--- config.mk ---
export PLATFORM = ihp-sg13g2
export DESIGN_NAME = ldl_fifo_rs_v2
export DESIGN_NICKNAME = d
export VERILOG_FILES = /design/src/rtl/ldl_fifo_rs_v2.sv
export SDC_FILE = /design/constraint.sdc
export NUM_CORES = 1
export LEC_CHECK = 0
export BUFFER_PORTS_ARGS = -buffer_cell sg13g2_buf_4
export CAP_MARGIN = 15
export CORE_MARGIN = 35
export CORE_UTILIZATION = 35
export CTS_CLUSTER_DIAMETER = 40
export DETAILED_ROUTE_END_ITERATION = 8
export HOLD_SLACK_MARGIN = 0.05
export PLACE_DENSITY = 0.58
export SETUP_SLACK_MARGIN = 0.3
export SLEW_MARGIN = 10
export SYNTH_ARGS = -nofsm -noshare
export SYNTH_HDL_FRONTEND = slang
export SYNTH_SLANG_ARGS = --single-unit
--- constraint.sdc ---
create_clock -name clk -period 1.8 [get_ports clk]
set_clock_uncertainty 0.15 [all_clocks]
set_input_delay 0.09 -clock clk [delete_from_list [all_inputs] [get_ports clk]]
set_output_delay 0.09 -clock clk [all_outputs]
set_load 0.02 [all_outputs]
--- src/rtl/ldl_fifo_rs_v2.sv ---
// Read side of a FIFO that sits on an external memory: pointer, address, status and output staging.
// Latency: legacy mode passes rdata straight through; FWFT mode shows a new word 2 cycles after w_pt moves.
// Backpressure: re is honoured only while a word is available; FWFT stops fetching while its 2-entry stage is committed.
// Optional: define LDL_FIFO_RS_ERR_EN to build the sticky underflow register (otherwise underflow is tied low).
module ldl_fifo_rs_v2 #(
  parameter int AW       = 8,
  parameter int DW       = 8,
  parameter int FWFT     = 0,
  parameter int AHEAD    = 1,
  parameter int AE_LEVEL = 1
) (
  input  logic          clk,
  input  logic          rst_n,
  input  logic          re,
  input  logic [AW:0]   w_pt,
  input  logic [DW-1:0] rdata,
  output logic          mem_re,
  output logic [AW-1:0] ra,
  output logic [AW:0]   r_pt,
  output logic [DW-1:0] dout,
  output logic          empty,
  output logic          almost_empty,
  output logic [AW+1:0] rcnt,
  output logic          mr,
  output logic          underflow
);

  // Pointers carry one extra wrap bit, so a plain subtraction gives the memory count.
  logic          avail;
  logic [AW:0]   mc;

  assign mc           = w_pt - r_pt;
  assign avail        = (w_pt != r_pt);
  assign mr           = avail;
  assign almost_empty = (rcnt <= (AW+2)'(AE_LEVEL));

  generate
    if (FWFT == 0) begin : g_legacy
      logic fr;
      logic empty_q;

      assign fr     = re & ~empty_q;
      assign mem_re = fr;
      // With AHEAD the memory is already steered at the word after the one being consumed.
      assign ra     = ((AHEAD != 0) && fr) ? (r_pt[AW-1:0] + AW'(1)) : r_pt[AW-1:0];
      assign empty  = empty_q;
      assign dout   = rdata;
      assign rcnt   = {1'b0, mc};

      // Advance the read pointer on each accepted read and track the registered empty flag.
      always_ff @(posedge clk or negedge rst_n) begin
        if (!rst_n) begin
          r_pt    <= '0;
          empty_q <= 1'b1;
        end else begin
          if (fr) begin
            r_pt <= r_pt + (AW+1)'(1);
          end
          if (fr && (mc == (AW+1)'(1))) begin
            empty_q <= 1'b1;
          end else if (avail) begin
            empty_q <= 1'b0;
          end
        end
      end
    end else begin : g_fwft
      typedef enum logic [1:0] {
        EMPTY = 2'd0,
        ONE   = 2'd1,
        TWO   = 2'd2
      } oc_t;

      oc_t           oc;
      logic          p;
      logic [DW-1:0] head;
      logic [DW-1:0] tail;
      logic          pop;
      logic          fetch;
      logic [1:0]    oc_num;
      logic [1:0]    post_pop;
      logic [1:0]    oc_next;

      assign oc_num   = oc;
      assign pop      = re & (oc != EMPTY);
      assign post_pop = oc_num - {1'b0, pop};
      assign oc_next  = post_pop + {1'b0, p};
      // Only fetch when the word already in flight plus this one still fit in two entries.
      // rst_n gates the fetch so the memory stays idle while reset is held.
      assign fetch    = rst_n & avail & (oc_next <= 2'd1);
      assign mem_re   = fetch;
      assign ra       = r_pt[AW-1:0];
      assign empty    = (oc == EMPTY);
      assign dout     = head;
      assign rcnt     = {1'b0, mc} + (AW+2)'(oc_num) + (AW+2)'(p);

      // Output-stage FSM: occupancy, in-flight flag, head/tail data and read pointer.
      always_ff @(posedge clk or negedge rst_n) begin
        if (!rst_n) begin
          r_pt <= '0;
          oc   <= EMPTY;
          p    <= 1'b0;
          head <= '0;
          tail <= '0;
        end else begin
          p  <= fetch;
          oc <= oc_t'(oc_next);
          if (fetch) begin
            r_pt <= r_pt + (AW+1)'(1);
          end
          if (pop && (oc == TWO)) begin
            head <= tail;
          end
          if (p) begin
            if (post_pop == 2'd0) begin
              head <= rdata;
            end else begin
              tail <= rdata;
            end
          end
        end
      end
    end
  endgenerate

`ifdef LDL_FIFO_RS_ERR_EN
  logic underflow_q;

  // Remember any read attempted while nothing was available, until reset.
  always_ff @(posedge clk or negedge rst_n) begin
    if (!rst_n) begin
      underflow_q <= 1'b0;
    end else if (re & empty) begin
      underflow_q <= 1'b1;
    end
  end

  assign underflow = underflow_q;
`else
  assign underflow = 1'b0;
`endif

endmodule

--- ihp-sg13g2_excerpts/config.mk ---
# Some lines of ihp-sg13g2/config.mk
# The design's config.mk overrides what is set with ?=.
export DONT_USE_CELLS += \
sg13g2_lgcp_1 \
sg13g2_sighold \
sg13g2_slgcp_1 \
sg13g2_dfrbp_2
export IO_PLACER_V ?= Metal2
export IO_PLACER_H ?= Metal3
export CORE_MARGIN ?= 17.5
export PLACE_DENSITY ?= 0.65
export MIN_ROUTING_LAYER    ?= Metal2
export MAX_ROUTING_LAYER    ?= Metal5
--- ihp-sg13g2_excerpts/tech.lef ---
# Some lines of ihp-sg13g2/lef/sg13g2_tech.lef
LAYER Metal2
  TYPE ROUTING ;
  DIRECTION VERTICAL ;
  PITCH 0.48 ;
  WIDTH 0.20 ;
END Metal2
LAYER Metal3
  TYPE ROUTING ;
  DIRECTION HORIZONTAL ;
  PITCH 0.42 ;
  WIDTH 0.20 ;
END Metal3
LAYER Metal4
  TYPE ROUTING ;
  DIRECTION VERTICAL ;
  PITCH 0.48 ;
  WIDTH 0.20 ;
END Metal4
LAYER Metal5
  TYPE ROUTING ;
  DIRECTION HORIZONTAL ;
  PITCH 0.42 ;
  WIDTH 0.20 ;
END Metal5
# Some lines of ihp-sg13g2/lef/sg13g2_stdcell.lef
SITE CoreSite
  CLASS CORE ;
  SIZE 0.48 BY 3.78 ;
END CoreSite
--- ihp-sg13g2_excerpts/setRC.tcl ---
# Some lines of ihp-sg13g2/setRC.tcl
# kohm/um and pF/um, for estimates until the routed wires are extracted.
set_layer_rc -layer Metal2 -resistance 2.53519E-03 -capacitance 1.69121E-04
set_layer_rc -layer Metal3 -resistance 1.54329E-03 -capacitance 1.82832E-04
set_layer_rc -layer Metal4 -resistance 6.31424E-04 -capacitance 1.66454E-04
set_layer_rc -layer Metal5 -resistance 6.84051E-04 -capacitance 8.57431E-05
set_wire_rc -signal -resistance 2.07259E-03 -capacitance 1.73072E-04
set_wire_rc -clock -resistance 2.48603E-03 -capacitance 1.44812E-04
--- ihp-sg13g2_excerpts/cells.lib ---
/* An excerpt, not the whole library; the values are those that the flow read. It holds, for a
   selection of cell families, the type with the most total area after synthesis (run 1). Some cells
   of the worst setup path after synthesis (run 1) are included. Some of that path's arcs have their
   delay table, with only the index points near the path's slews and loads. Of an arc's conditions,
   only those that set its delay on the path are kept. The other tables are samples, cut to their
   first index points. Other cells, attributes and tables are omitted. */
/* ihp-sg13g2/lib/sg13g2_stdcell_typ_1p20V_25C.lib */
library (sg13g2_stdcell_typ_1p20V_25C) {
  delay_model : table_lookup;
  capacitive_load_unit (1,pf);
  leakage_power_unit : "1pW";
  time_unit : "1ns";
  voltage_unit : "1V";
  nom_temperature : 25;
  nom_voltage : 1.2;
  operating_conditions (sg13g2_stdcell_typ_1p20V_25C) {
    process : 1;
    temperature : 25;
    voltage : 1.2;
  }
  power_lut_template (POWER_7x7ds1) {
    variable_1 : input_transition_time;
    variable_2 : total_output_net_capacitance;
  }
  lu_table_template (TIMING_DELAY_7x7ds1) {
    variable_1 : input_net_transition;
    variable_2 : total_output_net_capacitance;
  }
  power_lut_template (passive_POWER_7x1ds1) {
    variable_1 : input_transition_time;
  }
  cell (sg13g2_a221oi_1) {
    area : 14.5152;
    pin (Y) {
      direction : "output";
      function : "!((A1*A2)+(B1*B2)+C1)";
      max_capacitance : 0.3;
      timing () {
        related_pin : "B1";
        timing_sense : negative_unate;
        timing_type : combinational;
        when : "(A1 * !A2 * B2 * !C1)";
        cell_rise (TIMING_DELAY_7x7ds1) {
          index_1 ("0.0186, 0.0966, 0.174");
          index_2 ("0.001, 0.0234");
          values ( \
            "0.0954356, 0.296232", \
            "0.122105, 0.32595", \
            "0.141586, 0.351917" \
          );
        }
      }
    }
    pin (A1) {
      direction : "input";
      capacitance : 0.00296655;
      rise_capacitance : 0.00294125;
      fall_capacitance : 0.00299185;
    }
    pin (A2) {
      direction : "input";
      capacitance : 0.00300247;
      rise_capacitance : 0.00305076;
      fall_capacitance : 0.00295419;
    }
    pin (B1) {
      direction : "input";
      capacitance : 0.00292453;
      rise_capacitance : 0.00291621;
      fall_capacitance : 0.00293285;
    }
    pin (B2) {
      direction : "input";
      capacitance : 0.00302059;
      rise_capacitance : 0.00308525;
      fall_capacitance : 0.00295594;
    }
    pin (C1) {
      direction : "input";
      capacitance : 0.0028559;
      rise_capacitance : 0.00293337;
      fall_capacitance : 0.00277843;
    }
  }
  cell (sg13g2_and3_1) {
    area : 12.7008;
    pin (X) {
      direction : "output";
      function : "(A*B*C)";
      max_capacitance : 0.3;
      timing () {
        related_pin : "B";
        timing_sense : positive_unate;
        timing_type : combinational;
        cell_fall (TIMING_DELAY_7x7ds1) {
          index_1 ("0.0186, 0.0966");
          index_2 ("0.001, 0.0234");
          values ( \
            "0.0656577, 0.1233", \
            "0.102498, 0.161188" \
          );
        }
      }
    }
    pin (A) {
      direction : "input";
      capacitance : 0.00253572;
      rise_capacitance : 0.0025286;
      fall_capacitance : 0.00254283;
    }
    pin (B) {
      direction : "input";
      capacitance : 0.00251441;
      rise_capacitance : 0.00255653;
      fall_capacitance : 0.00247229;
    }
    pin (C) {
      direction : "input";
      capacitance : 0.00252248;
      rise_capacitance : 0.00257661;
      fall_capacitance : 0.00246835;
    }
  }
  cell (sg13g2_dfrbpq_1) {
    area : 48.9888;
    cell_leakage_power : 510.516;
    pin (Q) {
      direction : "output";
      function : "IQ";
      max_capacitance : 0.3;
      timing () {
        related_pin : "CLK";
        timing_sense : non_unate;
        timing_type : rising_edge;
        cell_rise (TIMING_DELAY_7x7ds1) {
          index_1 ("0.0186, 0.0966");
          index_2 ("0.039, 0.0648, 0.108");
          values ( \
            "0.264872, 0.336742, 0.456284", \
            "0.303134, 0.374646, 0.494267" \
          );
        }
      }
    }
    pin (CLK) {
      direction : "input";
      capacitance : 0.00276968;
      rise_capacitance : 0.00296935;
      fall_capacitance : 0.00253673;
      internal_power () {
        rise_power (passive_POWER_7x1ds1) {
          index_1 ("0.0186, 0.0966, 0.174");
          values ( \
            "0.0110468, 0.0106605, 0.0106869" \
          );
        }
      }
    }
    pin (D) {
      direction : "input";
      capacitance : 0.00141962;
      rise_capacitance : 0.00140953;
      fall_capacitance : 0.00142972;
    }
    pin (RESET_B) {
      direction : "input";
      capacitance : 0.00508666;
      rise_capacitance : 0.00509659;
      fall_capacitance : 0.00507838;
    }
    ff (IQ,IQN) {
      clear : "RESET_B'";
      clocked_on : "CLK";
      next_state : "D";
    }
  }
  cell (sg13g2_nand2b_1) {
    area : 9.072;
    cell_leakage_power : 128.618;
    pin (Y) {
      direction : "output";
      function : "!(!A_N*B)";
      max_capacitance : 0.3;
    }
    pin (A_N) {
      direction : "input";
      capacitance : 0.00224218;
      rise_capacitance : 0.0022721;
      fall_capacitance : 0.00221226;
    }
    pin (B) {
      direction : "input";
      capacitance : 0.00302537;
      rise_capacitance : 0.00314371;
      fall_capacitance : 0.00290704;
    }
  }
  cell (sg13g2_nand2b_2) {
    area : 14.5152;
    pin (Y) {
      direction : "output";
      function : "!(!A_N*B)";
      max_capacitance : 0.6;
      timing () {
        related_pin : "B";
        timing_sense : negative_unate;
        timing_type : combinational;
        cell_fall (TIMING_DELAY_7x7ds1) {
          index_1 ("0.0966, 0.174, 0.3294");
          index_2 ("0.001, 0.0468, 0.078");
          values ( \
            "0.0485484, 0.170376, 0.237851", \
            "0.0602434, 0.206255, 0.277839", \
            "0.0761152, 0.262702, 0.346226" \
          );
        }
      }
    }
    pin (A_N) {
      direction : "input";
      capacitance : 0.00219968;
      rise_capacitance : 0.00223209;
      fall_capacitance : 0.00216728;
    }
    pin (B) {
      direction : "input";
      capacitance : 0.00561566;
      rise_capacitance : 0.00570838;
      fall_capacitance : 0.00552294;
    }
  }
  cell (sg13g2_o21ai_1) {
    area : 9.072;
    pin (Y) {
      direction : "output";
      function : "!((A1+A2)*B1)";
      max_capacitance : 0.3;
      timing () {
        related_pin : "A2";
        timing_sense : negative_unate;
        timing_type : combinational;
        cell_fall (TIMING_DELAY_7x7ds1) {
          index_1 ("0.174, 0.3294, 0.6408");
          index_2 ("0.001, 0.0234");
          values ( \
            "0.0752713, 0.197652", \
            "0.0903018, 0.244209", \
            "0.105905, 0.314431" \
          );
        }
      }
    }
    pin (A1) {
      direction : "input";
      capacitance : 0.00337155;
      rise_capacitance : 0.00346418;
      fall_capacitance : 0.00327892;
    }
    pin (A2) {
      direction : "input";
      capacitance : 0.0033406;
      rise_capacitance : 0.00352754;
      fall_capacitance : 0.00315366;
    }
    pin (B1) {
      direction : "input";
      capacitance : 0.00320963;
      rise_capacitance : 0.00329962;
      fall_capacitance : 0.00311964;
    }
  }
  cell (sg13g2_xnor2_1) {
    area : 14.5152;
    cell_leakage_power : 194.767;
    pin (Y) {
      direction : "output";
      function : "!(A^B)";
      max_capacitance : 0.3;
      internal_power () {
        related_pin : "B";
        rise_power (POWER_7x7ds1) {
          index_1 ("0.0186, 0.0966");
          index_2 ("0.001, 0.0234");
          values ( \
            "0.00795466, 0.0079216", \
            "0.00761747, 0.00777512" \
          );
        }
      }
    }
    pin (A) {
      direction : "input";
      capacitance : 0.00562179;
      rise_capacitance : 0.00565498;
      fall_capacitance : 0.0055886;
    }
    pin (B) {
      direction : "input";
      capacitance : 0.00508831;
      rise_capacitance : 0.00510961;
      fall_capacitance : 0.00506701;
    }
  }
}
After elaboration in Yosys (flattened, before gate mapping)
Cells that the tools add are included.
{"block": "op_classes", "add_sub_neg": 3, "n_lt_le_gt_ge": 1, "eq_ne": 2, "muxes": 3, "bitwise": 2, "n_reduce_logical": 2}
{"op": "9-bit by 1-bit adder with 9-bit output (second input constant)", "n": 1}
{"op": "9-bit by 1-bit == test with 1-bit output (second input constant)", "n": 1}
{"op": "9-bit by 1-bit <= comparator with 1-bit output (second input constant)", "n": 1}
{"op": "9-bit != test", "n": 1}
{"op": "9-bit subtractor", "n": 1}
{"op": "8-bit by 1-bit adder with 8-bit output (second input constant)", "n": 1}
{"op": "8-bit 2-to-1 mux", "n": 1}
{"op": "1-bit 2-to-1 mux", "n": 2}
{"op": "2-bit nonzero test", "n": 1}
{"op": "1-bit bitwise AND", "n": 1}
{"op": "1-bit logical AND", "n": 1}
{"op": "1-bit inverter", "n": 1}
{"block": "totals", "ff_bits": 10, "in_bits": 20, "output_inout_bits": 40, "wordCells": 15}

Longest topological paths before layout
Gate-level depths: netlist (run 1).
{"block": "depth", "word_depth": 4, "ltp_mapped": 8, "depth_no_buf": 7}

Worst setup path after synthesis (run 1)
No wires, ideal clock.
{"block": "synth_path", "path_kind": "register to register", "start": "register r_pt[0]", "end": "register g_legacy.empty_q (netlist: empty)", "t_arrival_ps": 1519, "slack_ps": 9, "stages_incl_launch_ff": 8, "synth_period_minus_slack_ps": 1791, "cell_sequence": "dfrbpq_1 > nand2b_2 > a221oi_1 > o21ai_1 > and3_1 > nor4_1 > nor4_2 > a21oi_2"}
{"block": "synth_between", "elab_chain_len": 4, "word_cells_on_any_way": 6}
{"item": "from (decl)", "line_no": "19", "rtl": "output logic [AW:0] r_pt,"}
{"item": "from (signal assigned)", "line_no": "57", "rtl": "r_pt <= r_pt + (AW+1)'(1);"}
{"item": "9-bit subtractor *", "line_no": "32", "rtl": "assign mc = w_pt - r_pt;"}
{"item": "named net rcnt[8]", "line_no": "23", "rtl": "output logic [AW+1:0] rcnt,"}
{"item": "9-bit by 1-bit == test with 1-bit output *", "line_no": "59", "rtl": "if (fr && (mc == (AW+1)'(1))) begin"}
{"item": "1-bit logical AND *", "line_no": "59"}
{"item": "1-bit 2-to-1 mux / 2-bit nonzero test (equally long branches)"}
{"item": "to (signal assigned)", "line_no": "54", "rtl": "empty_q <= 1'b1;"}
{"item": "to (signal assigned)", "line_no": "60", "rtl": "empty_q <= 1'b1;"}
{"item": "to (signal assigned)", "line_no": "62", "rtl": "empty_q <= 1'b0;"}
{"item": "to (decl)", "line_no": "40", "rtl": "logic empty_q;"}
Mark *: on every way through the listed nets, which the timed path passes. The rest lies on a longest branch.
A chain may end at the register's enable or synchronous reset.

Worst setup path in the final report (run 1)
{"block": "layout_path", "start": "register r_pt[1]", "end": "output port almost_empty"}
{"block": "layout_between", "elab_chain_len": 2}
{"item": "9-bit subtractor", "line_no": "32"}
{"item": "9-bit by 1-bit <= comparator with 1-bit output", "line_no": "35", "rtl": "assign almost_empty = (rcnt <= (AW+2)'(AE_LEVEL));"}
{"item": "to (decl)", "line_no": "22", "rtl": "output logic almost_empty,"}
No other way between the ends.

Cells and area after synthesis (run 1), for the excerpt's cell types
{"cell_type": "dfrbpq_1", "n": 10, "area_um2": 489.9}
{"cell_type": "xnor2_1", "n": 10, "area_um2": 145.2}
{"cell_type": "nand2b_1", "n": 14, "area_um2": 127.0}
{"cell_type": "a221oi_1", "n": 2, "area_um2": 29.0}
{"cell_type": "o21ai_1", "n": 3, "area_um2": 27.2}
{"cell_type": "and3_1", "n": 2, "area_um2": 25.4}
{"cell_type": "nand2b_2", "n": 1, "area_um2": 14.5}
{"cell_type": "types not in the excerpt (28)", "n": 104, "area_um2": 1030.5}
{"cell_type": "all cells", "n": 146, "area_um2": 1888.8}

Worst setup path after synthesis (run 1), arc by arc
No wires, ideal clock.
{"block": "synth_launch", "path_kind": "register to register", "launch_clock_arrival_ns": 0.0000}
{"cell_type": "dfrbpq_1", "pins": "CLK to Q", "edge_in_out": "rise to rise", "in_slew_ns": 0.0000, "fanout": 6, "load_cap_pF": 0.0455, "arc_delay_ns": 0.2738, "t_out_ns": 0.2738}
{"cell_type": "nand2b_2", "pins": "B to Y", "edge_in_out": "rise to fall", "in_slew_ns": 0.1916, "fanout": 4, "load_cap_pF": 0.0166, "arc_delay_ns": 0.1135, "t_out_ns": 0.3873}
{"cell_type": "a221oi_1", "pins": "B1 to Y", "edge_in_out": "fall to rise", "in_slew_ns": 0.0885, "fanout": 4, "load_cap_pF": 0.0122, "arc_delay_ns": 0.2208, "t_out_ns": 0.6081}
{"cell_type": "o21ai_1", "pins": "A2 to Y", "edge_in_out": "rise to fall", "in_slew_ns": 0.2200, "fanout": 3, "load_cap_pF": 0.0083, "arc_delay_ns": 0.1228, "t_out_ns": 0.7309}
{"cell_type": "and3_1", "pins": "B to X", "edge_in_out": "fall to fall", "in_slew_ns": 0.0823, "fanout": 1, "load_cap_pF": 0.0030, "arc_delay_ns": 0.1010, "t_out_ns": 0.8320}
{"cell_type": "nor4_1", "pins": "A to Y", "edge_in_out": "fall to rise", "in_slew_ns": 0.0241, "fanout": 2, "load_cap_pF": 0.0257, "arc_delay_ns": 0.4115, "t_out_ns": 1.2434}
{"cell_type": "nor4_2", "pins": "B to Y", "edge_in_out": "rise to fall", "in_slew_ns": 0.4788, "fanout": 2, "load_cap_pF": 0.0259, "arc_delay_ns": 0.1988, "t_out_ns": 1.4423}
{"cell_type": "a21oi_2", "pins": "A1 to Y", "edge_in_out": "fall to rise", "in_slew_ns": 0.1458, "fanout": 1, "load_cap_pF": 0.0014, "arc_delay_ns": 0.0769, "t_out_ns": 1.5192}
{"block": "synth_capture", "t_arrival_ns": 1.5192, "required_ns": 1.5284, "slack_ns": 0.0092}

==> run metrics, run 1 <==
status complete, no violations; Max Buffers Root-to-Sink 2; Logic pwr share between 70% and 80%; Yosys reg bits 10; Synth Instances 146; CP max-delay cell nor3_1; share of the synthesized area in the top cell type 25.9%; Initial Util 38.0%; clock transition at the registers of the reported paths about 40 ps; Hold Crit Class in2reg; final-stage net count ~260; DRT Pass-1 Iters 4; final core occ ~63%; TritonCTS buffer count 3; fmax 0.580 GHz; Placed Instances about 180; CP peak stage delay ~220 ps; RR Startpoint r_pt[1]; Setup Viol. Count Final 0; All-Layer GR Usage under 10%; final wirelength around 6.7 mm; min setup slack post-route around 74 ps; 1st-iter DRT viols 74; Power Dens Cells 666 nW/um^2; LEAKAGE about 140 nW; CP Launch Type flip-flop; antenna violations before repair 0; Max Cap Viol 0; Ports 60; hold slack 122 ps; total power between 2 and 2.5 mW; DRC 0; switching power about 0.87 mW; Layout area overhead 65.4%; post-synthesis sequential area ratio 25.9%; kind of critical path reg2out; crit share post-route between 90% and 100%; IO Port Bufs 41; FF-to-FF End empty; Routed Antenna Nets 0; first-pass GRT wire length approximately 9.1 mm; cell repeated most along the worst path buf_1; Fin. Hold Viols 0; via count between 1000 and 1500; final non-filler cell total 237; Die W ~140 um; register share of total power between 20% and 30%; Final Critical Period around 1700 ps; die area slightly above 20000 um^2; Root Driver buf_4; CP arrival approximately 1500 ps; share of cells above drive strength 1 about 36%; Diodes inserted 0; # rows 18; worst hold stages 4; R2R cell count 9; Post-DP HPWL 4.61 mm; cell internal pwr between 1 and 1.5 mW; clock share of power 5.7%; # fillers about 270; Die H approximately 140 um; Slew Viols, Final 0; crit path capture almost_empty; switching share of power a little over two fifths; Mapped Avg Cell Area around 13 um^2; Max-slew headroom between 90% and 100%; Routed wire per std cell 28.5 um; H-tree Lvls 1; pins over their fanout limit 0; Top FF cell, synth dfrbpq_1; Clk Latency, worst-skew pair approximately 170 ps; Yosys Warn Count 1; VDD IR max between 10000 and 15000 uV; WL Metal2 roughly 3.6 mm; vias per inst 5.52; critical-path maximum fanout 4; unrepaired setup endpoints after global routing true; Area contributors post-synth dfrbpq_1 (26%), xnor2_1 (7.7%), xor2_1 (7.7%), nand2b_1 (6.7%), nand2_1 (4.6%); DP Worst Slack between 150 and 200 ps; largest net degree at the start of global routing 9; flop2flop setup slack approximately 210 ps; CTS tree done; Metal3 wire len 3.05 mm; GRT Residual Overflow 0; CTS sink count 10; Worst Path Required approximately 1600 ps; Setup crit end kind output port; Yosys cell types 35; tap cells 0; post-synth top area cell dfrbpq_1; Worst-Margin Slew approximately 230 ps; core area 4960 um^2; post-synthesis cell area around 1900 um^2; worst-path cell chain buf_1 > nor2b_2 > buf_1 > nor3_1 > mux2_2 > nand3_1 > nor4_2 > buf_4; vias in the first global route approximately 1300; Critical Path Source r_pt[1]; DR WL Metal4 about 150 um; RePlAce Congestion 0.556
## cell type report
cell class	count	area, um^2	share of cell area (%)
tie cells	2	14.5	0.465
multi-input cells	117	1380	44.1
inverters	6	34.5	1.10
clock buffers	4	50.8	1.63
repair buffers	98	1140	36.6
flip-flops and latches	10	503	16.1
## sequential cells by signal, indices dropped and copies added (netlist names)
| signal | cells |
|---|---|
| r_pt | 9 |
| empty | 1 |
## how the worst min path moves through the flow
| stage | to | start | slack [ps] |
|---|---|---|---|
| global placement | dout[0] | rdata[0] | 30 |
| detailed placement | dout[0] | rdata[0] | 30 |
| CTS | r_pt[1] | re | 90 |
| global route | r_pt[0] | re | 140 |
| floorplan | empty | rst_n | 40 |
| finish | r_pt[0] | re | 120 |
## placed cells by master (no fill, tap or decap), drive strengths merged
| cell | instances |
|---|---|
| buf | 93 |
| nand2b | 15 |
| nand2 | 12 |
| xnor2 | 10 |
| xor2 | 10 |
| dfrbpq | 10 |
| dlygate4sd3 | 9 |
| nor2 | 9 |
| a21oi | 9 |
| nor4 | 7 |
| nand3 | 7 |
| nor2b | 7 |
| inv | 6 |
| and2 | 4 |
| o21ai | 3 |
| nor3 | 3 |
| or3 | 3 |
| mux2 | 3 |
| nand3b | 2 |
| a221oi | 2 |
| or2 | 2 |
| and3 | 2 |
| or4 | 2 |
| nand4 | 2 |
| tielo | 2 |
| a21o | 1 |
| a22oi | 1 |
| and4 | 1 |
## logic make-up after synthesis
kind of cell,Yosys count,share of synthesized area [%]
AOI/OAI and AO/OA,16,8.84
xor gates and xnor gates,20,15.4
buffers and inverters,18,6.82
DFF,10,25.9
muxes,3,2.98
other,1,0.384
and+or+nand+nor,78,39.7
## worst max-delay path, delay by kind of cell, from the launching register on
| family | cells | cell delay, ps |
|---|---|---|
| buffers and inverters | 3 | 360 |
| and+or+nand+nor | 4 | 590 |
| muxes | 1 | 160 |
| DFF | 1 | 210 |
## stage by stage
stage	instance area, um^2	TNS (ps)
floorplan	1960	0
global placement	2490	0
detailed placement	2490	0
CTS	2970	0
global route	3120	-36.1
finish	3120	0
## layer usage
layer   track usage, %  up-vias  share of wire (%)
Metal1               -      681                  -
Metal2            9.80      589                 53
Metal3            6.96       38                 45
Metal4               0        0                2.2
Metal5               0        -                  0
## power groups by stage
stage / clock (mW) / sequential [mW] / combinational [mW]
finish: 0.118 / 0.486 / 1.48
global route: 0.126 / 0.493 / 1.59
CTS: 0.119 / 0.475 / 1.42
detailed placement: 0 / 0.500 / 1.25
global placement: 0 / 0.498 / 1.25
floorplan: 0 / 0.522 / 0.666
## Yosys cell counts, types with 3 or more instances
| cell | number |
|---|---|
| a21oi_1 | 8 |
| and2_1 | 4 |
| buf_1 | 10 |
| dfrbpq_1 | 10 |
| inv_1 | 6 |
| nand2_1 | 12 |
| nand2b_1 | 14 |
| nand3_1 | 7 |
| nor2_1 | 9 |
| nor2b_1 | 6 |
| nor3_1 | 3 |
| nor4_1 | 6 |
| o21ai_1 | 3 |
| xnor2_1 | 10 |
| xor2_1 | 10 |
## timing repair
item | 4_1_cts | 5_1_grt
endpoints found under the hold margin | 11 | 0
resized for setup | 13 | 13
pin swaps | 13 | 16
setup buffers | 28 | 15
hold buffers | 9 | 0
endpoints found under the setup margin | 13 | 12
(Power assumes the default switching activity.)
==> inputs of run 2 (changes only) <==
Settings changed: CORE_UTILIZATION 35 to 48, PLACE_DENSITY 0.58 to 0.77.
==> run 2 against run 1 <==
Against the previous run: routed wire length down 0.41%; design area shrank 5.1%; sequential share of layout area grew 0.92 points; cell count fell by 6.3%; utilization up 21 points; worst hold slack got worse by 21 ps; first-iteration DRC count is the same; largest power group unchanged.
==> run metrics, run 2 (synthesized netlist as in run 1, its figures left out) <==
LEAKAGE 65.4 nW (-53%); Root Driver buf_2; FF-to-FF End empty; Max Buffers Root-to-Sink 2 (unchanged); IO Port Bufs 41 (unchanged); kind of critical path reg2out; crit path capture almost_empty; RePlAce Congestion 0.517 (-7.1%); fmax 0.606 GHz (+4.6%); switching power 0.882 mW (+1.2%); crit share post-route 91.7% (-4.2 points); Worst-Margin Slew 241 ps (+12.0 ps); All-Layer GR Usage 4.84% (+0.72 points); Max Cap Viol 0 (unchanged); largest net degree at the start of global routing 9 (unchanged); Metal3 wire len 2.92 mm (-4.0%); Ports 60 (unchanged); Critical Path Source r_pt[1]; core area 3540 um^2 (-29%); commonest non-fill, non-tap cells in the layout buf_4 (41), buf_1 (28), nand2b_1 (13); WL Metal2 3.69 mm (+3.8%); Final Critical Period 1650 ps (-75.4 ps); DR WL Metal4 105 um (-28%); Layout area overhead 57.1%; Logic pwr share 71.5% (+0.5 points); setup TNS 0 ps (unchanged); unrepaired setup endpoints after global routing true; Setup Viol. Count Final 0 (unchanged); antenna violations before repair 0 (unchanged); via count 1308 (unchanged); clock share of power 4.5% (-1.2 points); Hold Crit Class in2reg; Die H 133 um (-7.5%); CP Launch Type flip-flop; largest register by flop count r_pt; cell internal pwr 1.14 mW (-5.6%); Initial Util 53.4% (+15 points); CP arrival 1410 ps (-80 ps); first-pass GRT wire length 9.40 mm (+3.8%); min setup slack post-route 150 ps (+75.4 ps); final wirelength 6.72 mm (-0.41%); final core occ 83.8% (+21 points); GRT Residual Overflow 0 (unchanged); Setup crit end kind output port; # rows 15 (-3); DRC 0 (unchanged); Die W 133 um (-7.5%); # fillers 126 (-54%); H-tree Lvls 1 (unchanged); critical-path maximum fanout 4 (unchanged); pins over their fanout limit 0 (unchanged); max FFs per register 9 (unchanged); Diodes inserted 0 (unchanged); Worst Path Required 1560 ps (about the same); Slew Viols, Final 0 (unchanged); flop2flop setup slack 180 ps (-30 ps); VDD IR max 4790 uV (-57%); die area 17600 um^2 (-14%); Fin. Hold Viols 0 (unchanged); DP Worst Slack 175 ps (+15.9 ps); register share of total power 24.0% (+0.6 points); Power Dens Cells 682 nW/um^2 (+2.4%); status complete, no violations; Routed Antenna Nets 0 (unchanged); final-stage net count 243 (-5.8%); tap cells 0 (unchanged); vias in the first global route 1287 (+0.86%); share of cells above drive strength 1 37.4% (+1.5 points); CP peak stage delay 220 ps (about the same); Max-slew headroom 90.4% (-0.48 points); Routed wire per std cell 30.3 um (+6.3%); worst-path cell chain nand2b_1 > a221oi_1 > buf_2 > a21o_1 > buf_2 > a22oi_1 > nor4_2 > nor4_2 > buf_4; clock transition at the registers of the reported paths 60 ps (+20 ps); vias per inst 5.89 (+6.8%); Clk Latency, worst-skew pair 170 ps (about the same); CTS tree done; TritonCTS buffer count 3 (unchanged); Post-DP HPWL 4.66 mm (+1.0%); CTS sink count 10 (unchanged); most common cell after layout, fill and taps aside buf_4; DRT Pass-1 Iters 4 (unchanged); 1st-iter DRT viols 74 (unchanged); switching share of power 43.6% (+1.7 points); CP max-delay cell dfrbpq_2; R2R cell count 11 (+2); RR Startpoint r_pt[1]
-- run 2: cell types whose count changed in the layout (fill, tap and decap cells not counted), sizes merged --
| cell | before | now |
|---|---|---|
| buf | 93 | 77 |
| dlygate4sd3 | 9 | 10 |
-- run 2: layer usage --
layer   part of all wire (%)  GRT usage, %
Metal3                    43          7.76
Metal2                    55          12.0
Metal4                   1.6             0
Metal5                     0             0
-- run 2: power groups by stage --
stage / logic (mW) / clock network (mW) / registers [mW]
6_report: 1.45 / 0.0906 / 0.485
5_1_grt: 1.55 / 0.0986 / 0.494
4_1_cts: 1.37 / 0.0915 / 0.486
3_5_place_dp: 1.24 / 0 / 0.509
3_3_place_gp: 1.22 / 0 / 0.503
2_1_floorplan: 0.666 / 0 / 0.522
-- run 2: worst max-delay path: cells and delay by family (launching register included) --
kind	cells	cell delay, ps
AO/OA/AOI/OAI	3	320
flip-flops	1	220
AND/OR/NAND/NOR	3	390
buffers and inverters	3	320
-- run 2: per-stage QoR --
stage | instances | total power [mW] | cell area (um^2) | hold slack (ps)
6_report | 222 | 2.02 | 2970 | 101
5_1_grt | 222 | 2.15 | 2970 | 99.7
4_1_cts | 210 | 1.95 | 2850 | 135
3_5_place_dp | 181 | 1.75 | 2490 | 30.1
3_3_place_gp | 181 | 1.72 | 2490 | 30.1
2_1_floorplan | 147 | 1.19 | 1960 | 37.0
-- run 2: how the worst min path moves through the flow --
| stage | from | depth (start not counted) | to |
|---|---|---|---|
| after floorplan | rst_n | 0 | empty |
| after global placement | rdata[1] | 0 | dout[1] |
| after detailed placement | rdata[1] | 0 | dout[1] |
| after CTS | re | 4 | r_pt[1] |
| after global routing | re | 4 | r_pt[1] |
| final | re | 4 | r_pt[1] |
-- run 2: repair_timing --
action / 4_1_cts / 5_1_grt
endpoints found under the hold margin: 11 / 0
gates resized for setup: 14 / 8
hold buffers: 10 / 0
pin swaps: 5 / 15
endpoints found under the setup margin: 11 / 12
setup buffers: 15 / 12
-- run 2: layout make-up --
class | count | area [um^2] | area share, %
multi-input combinational | 117 | 1380 | 46.5
clock buffer | 4 | 34.5 | 1.16
tie | 2 | 14.5 | 0.489
inverter | 6 | 32.7 | 1.10
timing repair buffer | 83 | 1000 | 33.7
sequential | 10 | 504 | 17.0
==> inputs of run 3 (changes only) <==
Settings changed: CELL_PAD_IN_SITES_DETAIL_PLACEMENT set to 0, CELL_PAD_IN_SITES_GLOBAL_PLACEMENT set to 2, CORE_MARGIN 35 to 22, CORE_UTILIZATION 48 to 27, PLACE_DENSITY 0.77 to 0.78.
==> run 3 against run 2 <==
Against the previous run: sequential power is 0.8% higher; power is 1.4% higher; critical path type unchanged; critical path depth is 4 higher; critical endpoint is now rcnt[2].
==> run metrics, run 3 (synthesized netlist as in run 1, its figures left out) <==
Clk Latency, worst-skew pair 170 ps (about the same); All-Layer GR Usage 4.90% (+0.060 points); Root Driver buf_4; DR WL Metal4 102 um (-2.9%); Die W 128 um (-3.8%); clock transition at the registers of the reported paths 40 ps (-20 ps); cell repeated most along the worst path buf_1; antenna violations before repair 0 (unchanged); unrepaired setup endpoints after global routing true; CP arrival 1370 ps (-40 ps); Setup Viol. Count Final 0 (unchanged); kind of critical path reg2out; CP peak stage delay 200 ps (-20 ps); Max-slew headroom 91.6% (+1.3 points); uppermost layer routed Metal4; area occupied by multi-input gates 1420 um^2 (+2.6%); Diodes inserted 0 (unchanged); setup TNS 0 ps (unchanged); tap cells 0 (unchanged); final core occ 46.6% (-37 points); flop2flop setup slack 260 ps (+80 ps); final wirelength 5.89 mm (-12%); switching share of power 42.1% (-1.5 points); commonest non-fill, non-tap cells in the layout buf_4 (44), buf_1 (40), nand2b_1 (13); CP Launch Type flip-flop; largest register by flop count r_pt; Routed wire per std cell 25.4 um (-16%); crit share post-route 89.4% (-2.3 points); final-stage net count 253 (+4.1%); Metal3 wire len 2.45 mm (-16%); 1st-iter DRT viols 69 (-6.8%); CTS tree done; Final Critical Period 1610 ps (-41.3 ps); Slew Viols, Final 0 (unchanged); DRC 0 (unchanged); DP Worst Slack 142 ps (-33.3 ps); share of cells above drive strength 1 39.7% (+2.3 points); IO Port Bufs 41 (unchanged); Post-DP HPWL 4.21 mm (-9.6%); Worst Path Required 1560 ps (about the same); critical-path maximum fanout 3 (-1); register share of total power 23.8% (-0.2 points); VDD IR max 11600 uV (+140%); Max Buffers Root-to-Sink 2 (unchanged); via count 1271 (-2.8%); cell internal pwr 1.19 mW (+4.1%); most common cell after layout, fill and taps aside buf_4; DRT Pass-1 Iters 4 (unchanged); Ports 60 (unchanged); H-tree Lvls 1 (unchanged); # rows 21 (+6); switching power 0.864 mW (-2.0%); Power Dens Cells 665 nW/um^2 (-2.5%); WL Metal2 3.34 mm (-9.6%); pins over their fanout limit 0 (unchanged); max FFs per register 9 (unchanged); Routed Antenna Nets 0 (unchanged); Setup crit end kind output port; core area 6630 um^2 (+87%); Layout area overhead 63.4%; worst-path cell chain nand2b_1 > buf_1 > buf_1 > buf_1 > buf_1 > buf_1 > buf_1 > buf_1 > buf_1 > buf_1 > a21oi_2 > xor2_1 > buf_4; FF/Latch Area 508 um^2 (+0.72%); CP max-delay cell dfrbpq_2; min setup slack post-route 191 ps (+41.3 ps); CTS sink count 10 (unchanged); Logic pwr share 70.4% (-1.1 points); fmax 0.622 GHz (+2.6%); first-pass GRT wire length 8.83 mm (-6.0%); largest net degree at the start of global routing 9 (unchanged); TritonCTS buffer count 3 (unchanged); Die H 128 um (-3.8%); Initial Util 28.5% (-25 points); RePlAce Congestion 0.563 (+9.1%); LEAKAGE 238 nW (+260%); total power 2.05 mW (+1.4%); clock share of power 5.8% (+1.3 points); status complete, no violations; # fillers 431 (+240%); GRT Residual Overflow 0 (unchanged); Hold Crit Class in2reg; Worst-Margin Slew 209 ps (-31.5 ps); Max Cap Viol 0 (unchanged); vias per inst 5.48 (-7.0%); die area 16300 um^2 (-7.5%); Fin. Hold Viols 0 (unchanged); vias in the first global route 1318 (+2.4%)
-- run 3: final cells by class --
class	count	share of cell area (%)
clock buffers	4	1.65
multi-input cells	117	45.9
repair buffers	93	34.4
inverters	6	1.12
tie cells	2	0.470
flip-flops and latches	10	16.5
-- run 3: layer usage --
layer	track usage (%)	vias to the layer above
Metal2	12.8	577
Metal3	7.44	28
Metal4	0	0
Metal5	0	-
Metal1	-	666
-- run 3: worst max-delay path: cells and delay by family (launching register included) --
kind / cells / cell delay, ps
buf+inv: 10 / 720
flops: 1 / 200
xor+xnor: 1 / 120
simple gates: 1 / 80
compound gates: 1 / 80
-- run 3: worst paths after layout --
path | start | to | cells past startpoint
worst max-delay path | r_pt[1] | rcnt[2] | 13
worst min-delay path | re | r_pt[0] | 4
worst max register to register | r_pt[1] | empty | 10
worst min register to register | r_pt[8] | r_pt[8] | 1
max in group asynchronous | rst_n | r_pt[0] | 3
min in group asynchronous | rst_n | r_pt[1] | 2
-- run 3: metrics by stage --
step | std cells | hold WS [ps] | instance area (um^2)
3_3_place_gp | 180 | 30.1 | 2480
4_1_cts | 216 | 87.8 | 2910
2_1_floorplan | 147 | 37.0 | 1960
5_1_grt | 232 | 148 | 3090
6_report | 232 | 123 | 3090
3_5_place_dp | 180 | 30.1 | 2480
-- run 3: power by group through the flow --
stage | logic (mW) | clock network (mW) | registers (mW)
floorplan | 0.666 | 0 | 0.522
global placement | 1.23 | 0 | 0.508
detailed placement | 1.22 | 0 | 0.510
CTS | 1.36 | 0.120 | 0.494
global route | 1.56 | 0.132 | 0.499
finish | 1.44 | 0.119 | 0.489
-- run 3: repair_timing --
| item | in CTS | in global routing |
|---|---|---|
| endpoints found under the hold margin | 12 | 0 |
| hold buffers | 9 | 0 |
| setup buffers | 23 | 16 |
| setup endpoints to repair | 11 | 10 |
| resized for setup | 16 | 14 |
| pin swaps | 16 | 20 |
